## src/rtl/onehot_priority_encoder_seq.sv

```systemverilog
// Sequential priority encoder: accepts a multi-hot vector, then emits the index of each
// set bit (lowest first) as one output beat per handshake; an all-zero vector gives one "none" beat.
module onehot_priority_encoder_seq #(
  parameter int unsigned WIDTH = 8,
  localparam int unsigned IDXW = $clog2(WIDTH)
) (
  input  logic              clk,
  input  logic              rst_n,
  input  logic              in_valid,
  output logic              in_ready,
  input  logic [WIDTH-1:0]  in_vec,
  output logic              out_valid,
  input  logic              out_ready,
  output logic [IDXW-1:0]   out_idx,
  output logic              out_last,
  output logic              out_none,
  output logic [IDXW:0]     out_count
);

  typedef enum logic [0:0] {StIdle, StEmit} state_e;

  state_e           state_q, state_d;
  logic [WIDTH-1:0] pending_q, pending_d;
  logic [IDXW:0]    count_q, count_d;
  logic             none_q, none_d;

  logic [IDXW-1:0]  low_idx;
  logic [IDXW:0]    popcnt;
  logic             at_most_one;

  always_comb begin
    low_idx = '0;
    for (int i = int'(WIDTH) - 1; i >= 0; i--) begin
      if (pending_q[i]) low_idx = IDXW'(i);
    end
  end

  always_comb begin
    popcnt = '0;
    for (int i = 0; i < int'(WIDTH); i++) begin
      popcnt = popcnt + {{IDXW{1'b0}}, in_vec[i]};
    end
  end

  // Clearing the lowest set bit leaves zero exactly when at most one bit was set.
  assign at_most_one = ((pending_q & (pending_q - WIDTH'(1))) == '0);

  // State register.
  always_ff @(posedge clk or negedge rst_n) begin
    if (!rst_n) begin
      state_q <= StIdle;
    end else begin
      state_q <= state_d;
    end
  end

  // Next-state logic.
  always_comb begin
    state_d = state_q;
    unique case (state_q)
      StIdle: if (in_valid) state_d = StEmit;
      StEmit: if (out_ready && at_most_one) state_d = StIdle;
      default: state_d = StIdle;
    endcase
  end

  // Output logic.
  always_comb begin
    in_ready  = 1'b0;
    out_valid = 1'b0;
    out_idx   = '0;
    out_last  = 1'b0;
    out_none  = 1'b0;
    out_count = '0;
    unique case (state_q)
      StIdle: in_ready = 1'b1;
      StEmit: begin
        out_valid = 1'b1;
        out_idx   = low_idx;
        out_last  = at_most_one;
        out_none  = none_q;
        out_count = count_q;
      end
      default: in_ready = 1'b0;
    endcase
  end

  always_comb begin
    pending_d = pending_q;
    count_d   = count_q;
    none_d    = none_q;
    if (state_q == StIdle && in_valid) begin
      pending_d = in_vec;
      count_d   = popcnt;
      none_d    = (in_vec == '0);
    end else if (state_q == StEmit && out_ready) begin
      pending_d = pending_q & (pending_q - WIDTH'(1));
    end
  end

  always_ff @(posedge clk or negedge rst_n) begin
    if (!rst_n) begin
      pending_q <= '0;
      count_q   <= '0;
      none_q    <= 1'b0;
    end else begin
      pending_q <= pending_d;
      count_q   <= count_d;
      none_q    <= none_d;
    end
  end

endmodule
```

## config.mk

```make
export PLATFORM = ihp-sg13g2
export DESIGN_NAME = onehot_priority_encoder_seq
export DESIGN_NICKNAME = d
export VERILOG_FILES = /design/src/rtl/onehot_priority_encoder_seq.sv
export SDC_FILE = /design/constraint.sdc
export NUM_CORES = 1
export LEC_CHECK = 0
export ABC_AREA = 1
export BUFFER_PORTS_ARGS = -buffer_cell sg13g2_buf_4
export CAP_MARGIN = 25
export CORE_UTILIZATION = 40
export CTS_BUF_LIST = sg13g2_buf_8
export DETAILED_ROUTE_END_ITERATION = 10
export HOLD_SLACK_MARGIN = 0.02
export RECOVER_POWER = 100
export SYNTH_ARGS = -nofsm -noshare
export SYNTH_HDL_FRONTEND = slang
export SYNTH_SLANG_ARGS = --single-unit
```

## constraint.sdc

```tcl
create_clock -name clk -period 1.4 [get_ports clk]
set_input_delay 0.07 -clock clk [delete_from_list [all_inputs] [get_ports clk]]
set_output_delay 0.07 -clock clk [all_outputs]
set_load 0.1 [all_outputs]
```

==> impl_metrics.ini, run 1 <==
[pwr]
p_leak_nw = 139
ir_worst_vdd_uv = 5930
pwr_density_cell_nw_per_um2 = 1170
total_power_mw = 2.55

[yosys]
avgSynthCellArea_um2 = 12.1
synth-compound-area-share = 0.204
synth_comb_area_leader = simple AND/OR/NAND/NOR gates
yosys.area_share.simple = 0.275
netlist_top_cells_area = dfrbpq_1 38%, o21ai_1 11%, nand2_1 11%, inv_1 8.2%, a21oi_1 5.6%
ys_seq_elements = 14
synth_largest_area_cell = dfrbpq_1
syn_inst = 148
synth-seq-area-share = 0.383
synthMuxAreaShare = 0
ys_types = 21
synth_area_um2 = 1790
synth_xor_area_frac = 0.0324
yosysWarnings = 1
synth_fp_nets = 160
netlist.area_leader.share = 0.383

[placed_design]
io_buffer_count = 22
post-place-ws_ns = 0.0202
gp_congestion = 0.486
dp_hpwl_mm = 3.08

[global_routing]
antenna_found_initial = 0
first_global_vias = 1084
grt_overflow = 0
grt_max_degree = 9
grt_pass1_wl_mm = 6.22
grt_use_total = 0.0531

[detailed_routing]
wire_per_inst_um = 20.9
via_per_inst = 5.87
initialDrtViolationCount = 50
vias = 1039
first_pass_iters = 4
drt-total-wl_mm = 3.70
drcViolationCount = 0
drt.antenna.violating_nets = 0

[die]
tap_cells = 0
num_rows = 17
initial_core_util = 0.421
coreArea_um2 = 4260
fp.dieArea_um2 = 10400
die_h_um = 102
ios = 23
die_w_um = 102

[worst_hold_path]
hp-start = in_vec[0]
min_path_type = primary input to flop

[clock_tree]
clkSinkCount = 14
cts_tree = done
clk_pin_slew_ns = 0.03
clk_latency_ns = 0.13
clock-root-buffer = buf_8
ctsHtreeMaxLevel = 1
numCtsBuffers = 3
clockBufferDepth = 2

[layout]
fillers = 267
fin_util = 0.511
drive_gt1_frac = 0.169
layout.nets = 190
n_antenna_cell = 0
syn2layout_area_growth_pct = 21.5

[setup_path]
start_kind = primary input
crit_start = in_vec[1]
cp.arrival_ns = 1.27
endpoint_kind = flop
ff2ff_setup_slack_ns = 0.29
endpoint = count_q[2]
crit_required_ns = 1.41
crit_type = primary input to flop
r2r_cells = 7
r2r-end = pending_q[1]
r2r_start = state_q
crit_fanout = 3

[timing]
finalCriticalPeriod_ns = 1.26
drv_fanout = 0
setup_violations = 0
tns_ns = 0
period_share = 0.901
finalHoldViolCount = 0
slew_headroom = 0.829
max_freq_mhz = 793
drv_slew = 0
rsz0062_at_grt = no
fin_ws_ns = 0.139
holdWs_ns = 0.118
finClkSkew_ns = 0.00384
tightest_slew_ns = 0.429

[flow_run]
cap_viol_max_count = 0

[status]
status = complete, no violations
how the worst min path moves through the flow:
stage / end / slack [ns] / depth (start not counted)
3_3_place_gp: pending_q[0] / 0.25 / 3
5_1_grt: pending_q[0] / 0.13 / 3
4_1_cts: pending_q[0] / 0.12 / 3
3_5_place_dp: pending_q[0] / 0.26 / 3
2_1_floorplan: count_q[0] / 0.17 / 0
6_report: pending_q[0] / 0.12 / 3
power by group:
part / switching [mW] / internal, mW
logic: 1.11 / 0.344
registers: 0.0831 / 0.757
clock network: 0.0934 / 0.160
total: 1.28 / 1.26
stage by stage:
step | cells | area [um^2]
2_1_floorplan | 148 | 1820
3_5_place_dp | 173 | 2160
5_1_grt | 177 | 2180
3_3_place_gp | 173 | 2160
4_1_cts | 177 | 2230
6_report | 177 | 2180
routing by layer:
layer	vias to the layer above	GRT usage	wire length (um)
Metal1	543	-	-
Metal2	474	0.148	2030
Metal4	0	0	111
Metal3	22	0.0747	1560
Metal5	-	0	0
layout by cell type (no fill, tap or decap), types with 3 or more instances in the layout:
cell type,n
inv_1,27
nand2_1,25
o21ai_1,22
buf_1,17
dfrbpq_1,14
nor2_1,11
a21oi_1,11
buf_4,10
nand3_1,6
nand2_2,5
xnor2_1,4
buf_8,4
nor3_2,3
state kept, by name (all words and copies together), names as in the netlist:
signal,cells
none_q,1
state_q,1
pending_q,8
count_q,4
worst max-delay path, stage by stage:
cell and delay (ns):
buf_4 0.08, inv_2 0.03, nand2_2 0.04, nand3_1 0.12
nand3_1 0.11, nand3_1 0.14, and2_1 0.12, xnor2_1 0.11
xnor2_1 0.17, nand3_1 0.15, nand2_1 0.08, a21oi_2 0.05
logic make-up (layout without fill, tap and decap cells):
kind of cell	Yosys count	after routing
and+or+nand+nor	60	60
xor gates and xnor gates	4	4
DFF	14	14
buffers and inverters	32	61
AOI/OAI and AO/OA	38	38
Yosys cell counts:
| cell | number |
|---|---|
| nand2_1 | 26 |
| inv_4 | 2 |
| nand3_1 | 6 |
| nor2b_1 | 2 |
| a21oi_1 | 11 |
| dfrbpq_1 | 14 |
| inv_1 | 27 |
| a21oi_2 | 2 |
| nand2b_1 | 1 |
| and2_1 | 1 |
| o21ai_1 | 22 |
| nor2_2 | 1 |
| nand4_1 | 1 |
| buf_1 | 3 |
| nor4_1 | 3 |
| a22oi_1 | 1 |
| xnor2_1 | 4 |
| a21o_1 | 2 |
| nor2_1 | 12 |
| nand2_2 | 4 |
| nor3_1 | 3 |
repair_timing:
action	4_1_cts	5_1_grt
setup endpoints to repair	0	2
gates resized for setup	0	4
hold buffers	0	0
setup buffers	0	0
cell type report:
type	count	area, um^2	area share
Timing Repair Buffer	28	292	0.134
Clock buffer	3	70.8	0.0325
Inverter	29	167	0.0767
Clock inverter	1	5.44	0.00250
Multi-Input combinational cell	102	954	0.439
Sequential cell	14	686	0.315
(Power assumes the default switching activity.)
==> run 2: changes to the inputs <==
GPL_TIMING_DRIVEN = 0   (was not set)
RECOVER_POWER = 25   (was 100)
==> run 2 against run 1 <==
Effect of this change: worst hold slack improved by 0.0011 ns; final cell count grew 3.4%; final area up 5.8%; die area did not move; critical path type is now flop to flop; largest cell class unchanged; highest routed layer unchanged.
==> impl_metrics.ini, run 2 (synthesized netlist as in run 1, its figures left out) <==
[layout]
regMostFlops = pending_q
drive_gt1_frac = 0.235
instances_no_fill = 183
n_antenna_cell = 0
fillers = 264
largest_register_ffs = 8
largestRegisters = pending_q x8, count_q x4
final_cell_mix = 26 x inv_1, 24 x nand2_1, 22 x o21ai_1
syn2layout_area_growth_pct = 28.6
design_area_um2 = 2300
final_common_cell = inv_1
layout.nets = 196

[pwr]
switching_share = 0.481
pwr-share-comb = 0.599
pwr_density_cell_nw_per_um2 = 1170
ir_worst_vdd_uv = 6650
clockPowerShare = 0.095
p_int_mw = 1.40
switchingPower_mw = 1.30
p_leak_nw = 133
power_frac_seq = 0.306

[clock_tree]
numCtsBuffers = 3
clockBufferDepth = 2
clk_pin_slew_ns = 0.03
ctsHtreeMaxLevel = 1
postCtsHoldBufs = 0
clock-root-buffer = buf_8
clkSinkCount = 14
cts_tree = done
clk_latency_ns = 0.13

[timing]
finalHoldViolCount = 0
fin_ws_ns = 0.168
finalCriticalPeriod_ns = 1.23
setup_violations = 0
tns_ns = 0
drv_fanout = 0
period_share = 0.880
finClkSkew_ns = 0.00377
max_freq_mhz = 812
rsz0062_at_grt = no
tightest_slew_ns = 0.244
drv_slew = 0
slew_headroom = 0.903

[detailed_routing]
first_pass_iters = 4
drt.antenna.violating_nets = 0
initialDrtViolationCount = 90
vias = 1029
drcViolationCount = 0
wire_per_inst_um = 20.0
via_per_inst = 5.62
drt-total-wl_mm = 3.67

[setup_path]
crit_fanout = 8
endpoint_kind = flop
crit_buf_inv = 4
start_kind = flop
ff2ff_setup_slack_ns = 0.17
crit_required_ns = 1.39
crit_slowest_cell = nor2_1
path_cells = buf_1 > nor2_1 > inv_1 > buf_1 > buf_1 > o21ai_1 > o21ai_1 > o21ai_1
cp.arrival_ns = 1.23
slowest_delay_ns = 0.21
worst_path_dominant_cell_family = buffers and inverters
crit_type = flop to flop

[global_routing]
grt_use_total = 0.0534
first_global_vias = 1059
grt_max_degree = 9
grt_overflow = 0
antenna_found_initial = 0
grt_pass1_wl_mm = 6.26

[status]
status = complete, no violations

[placed_design]
gp_congestion = 0.494
dp_hpwl_mm = 3.08
dpl.cell_count = 175
io_buffer_count = 22
placed_cell_area_um2 = 2170
post-place-ws_ns = 0.0562

[die]
initial_core_util = 0.421
fp.dieArea_um2 = 10400
num_rows = 17
coreArea_um2 = 4260
tap_cells = 0
die_w_um = 102
die_h_um = 102
ios = 23

[flow_run]
cap_viol_max_count = 0

[worst_hold_path]
min_path_type = primary input to flop
## run 2: layout make-up
class	instances	area, um^2	share of cell area
Timing Repair Buffer	31	386	0.168
Inverter	29	172	0.0749
Multi-Input combinational cell	102	958	0.416
Clock inverter	1	5.44	0.00236
Buffer	3	21.8	0.00946
Clock buffer	3	70.8	0.0307
Sequential cell	14	688	0.299
## run 2: power by group through the flow
stage | combinational [mW] | clock [mW] | sequential, mW
after global routing | 1.75 | 0.281 | 0.837
after global placement | 1.51 | 0 | 0.825
after floorplan | 1.10 | 0 | 0.853
after CTS | 1.54 | 0.264 | 0.826
final | 1.62 | 0.256 | 0.825
after detailed placement | 1.54 | 0 | 0.829
## run 2: stage by stage
step / hold slack [ns] / power (mW) / util
floorplan: 0.167 / 1.96 / -
global placement: 0.253 / 2.33 / 0.502
detailed placement: 0.261 / 2.36 / 0.510
CTS: 0.118 / 2.63 / 0.529
global route: 0.118 / 2.86 / 0.541
finish: 0.120 / 2.70 / 0.541
## run 2: per-layer routing
metal	track usage	vias to the layer above	wire, um
Metal5	0	-	0
Metal4	0	0	52
Metal3	0.0743	10	1550
Metal2	0.150	465	2070
Metal1	-	554	-
## run 2: worst min-delay path: cells and delay by family
kind                   cells  cell delay, ns
buffers and inverters      2            0.10
AOI/OAI and AO/OA          1            0.05
## run 2: worst paths after layout
path / cells past startpoint / startpoint / end
setup / recovery: 8 / state_q / pending_q[7]
max in group asynchronous: 2 / rst_n / count_q[0]
min in group asynchronous: 2 / rst_n / none_q
hold reg to reg: 2 / count_q[0] / count_q[0]
hold / removal: 3 / in_vec[0] / pending_q[0]
setup reg to reg: 8 / state_q / pending_q[7]
## run 2: what timing repair did
| action | CTS | global route |
|---|---|---|
| pin swaps | 0 | 1 |
| setup buffers | 0 | 4 |
| setup endpoints to repair | 1 | 2 |
| resized for setup | 1 | 5 |
==> run 3: changes to the inputs <==
ABC_CLOCK_PERIOD_IN_PS = 1400   (was not set)
CORE_AREA = 18 18 81 84   (was not set)
CORE_UTILIZATION = not set   (was 40)
DIE_AREA = 0 0 99 102   (was not set)
PLACE_DENSITY = 0.69   (was not set)
==> run 3 against run 2 <==
Effect of this change: via count grew 4.5%; final cell count shrank 1.1%; final area shrank 0.63%.
==> impl_metrics.ini, run 3 (synthesized netlist as in run 1, its figures left out) <==
[status]
status = complete, no violations

[global_routing]
grt_pass1_wl_mm = 6.35
grt_use_total = 0.0563
grt_overflow = 0
first_global_vias = 1069
grt_max_degree = 9
antenna_found_initial = 0

[detailed_routing]
drt-total-wl_mm = 3.73
drt.antenna.violating_nets = 0
initialDrtViolationCount = 101
first_pass_iters = 4
wire_per_inst_um = 20.6
vias = 1075
drcViolationCount = 0
via_per_inst = 5.94

[layout]
largestRegisters = pending_q x8, count_q x4
fin_util = 0.571
layout.nets = 194
drive_gt1_frac = 0.238
instances_no_fill = 181
n_antenna_cell = 0
syn2layout_area_growth_pct = 27.8
largest_register_ffs = 8
final_common_cell = inv_1
final_cell_mix = 27 x inv_1, 24 x nand2_1, 22 x o21ai_1
regMostFlops = pending_q

[die]
fp.dieArea_um2 = 10100
num_rows = 17
ios = 23
die_h_um = 102
die_w_um = 99
initial_core_util = 0.447
coreArea_um2 = 4010
tap_cells = 0

[setup_path]
path_common_cell = nand3_1
slowest_delay_ns = 0.17
path_cells = buf_4 > inv_4 > nand2_2 > nand3_1 > nand3_1 > nand3_1 > and2_1 > xnor2_1 > xnor2_1 > nand3_1 > nand2_1 > a21oi_2
start_kind = primary input
crit_slowest_cell = xnor2_1
crit_type = primary input to flop
crit_fanout = 3
crit_required_ns = 1.41
worst_path_dominant_cell_family = simple AND/OR/NAND/NOR gates
endpoint_kind = flop
cp.arrival_ns = 1.27
crit_buf_inv = 2

[clock_tree]
clock-root-buffer = buf_8
ctsHtreeMaxLevel = 1
numCtsBuffers = 3
clk_latency_ns = 0.13
clockBufferDepth = 2
clkSinkCount = 14
clk_pin_slew_ns = 0.03
cts_tree = done
postCtsHoldBufs = 0

[worst_hold_path]
min_path_type = primary input to flop

[timing]
max_freq_mhz = 792
setup_violations = 0
holdWs_ns = 0.119
finalCriticalPeriod_ns = 1.26
tns_ns = 0
rsz0062_at_grt = no
finClkSkew_ns = 0.00467
slew_headroom = 0.908
period_share = 0.901
fin_ws_ns = 0.138
drv_fanout = 0
drv_slew = 0
finalHoldViolCount = 0
tightest_slew_ns = 0.231

[pwr]
pwr_density_cell_nw_per_um2 = 1180
ir_worst_vdd_uv = 3420
p_leak_nw = 119

[placed_design]
io_buffer_count = 22
dp_hpwl_mm = 3.08
post-place-ws_ns = 0.0257
dpl.cell_count = 175
gp_congestion = 0.478

[flow_run]
cap_viol_max_count = 0
run 3: cell types whose count changed in the layout (fill, tap and decap cells not counted):
cell,delta
buf_1,-3
buf_2,+1
inv_2,-1
inv_1,+1
run 3: final timing paths:
path	start	endpoint	slack [ns]	cells after the start
worst max register to register	state_q	pending_q[5]	0.21	8
max in group asynchronous	rst_n	count_q[1]	0.98	2
worst min-delay path	in_vec[0]	pending_q[0]	0.12	3
worst max-delay path	in_vec[1]	count_q[2]	0.14	12
min in group asynchronous	rst_n	none_q	0.33	2
worst min register to register	none_q	none_q	0.31	1
run 3: stage by stage:
| stage | power [mW] | area, um^2 |
|---|---|---|
| 3_3_place_gp | 2.33 | 2140 |
| 6_report | 2.69 | 2290 |
| 5_1_grt | 2.85 | 2290 |
| 4_1_cts | 2.63 | 2250 |
| 3_5_place_dp | 2.36 | 2170 |
| 2_1_floorplan | 1.96 | 1820 |
run 3: metal layers:
layer   wire, um  global-route usage  part of all wire
Metal2      2050               0.153              0.55
Metal3      1490              0.0777              0.40
Metal4       187             0.00282             0.050
Metal5         0                   0                 0
run 3: worst register-to-register path, stage by stage (launching register included):
cell and delay [ns]:
dfrbpq_2 0.18, buf_1 0.08, nor2_1 0.20, inv_1 0.09
buf_1 0.11, buf_1 0.15, o21ai_1 0.13, o21ai_1 0.07
o21ai_1 0.05
run 3: layout make-up:
cell class                      instances  area [um^2]
Fill cell                             243         1720
Multi-Input combinational cell        102          958
Sequential cell                        14          688
Timing Repair Buffer                   29          374
Inverter                               29          171
Clock buffer                            3         70.8
Buffer                                  3         21.8
Clock inverter                          1         5.44
run 3: power breakdown:
group | switching, mW | internal (mW) | total [mW]
sequential | 0.0669 | 0.759 | 0.826
clock | 0.0957 | 0.160 | 0.256
combinational | 1.14 | 0.469 | 1.61
run 3: repair_timing:
action | in CTS | in global routing
setup buffers | 0 | 2
resized for setup | 1 | 5
pin swaps | 0 | 1
endpoints found under the setup margin | 1 | 3
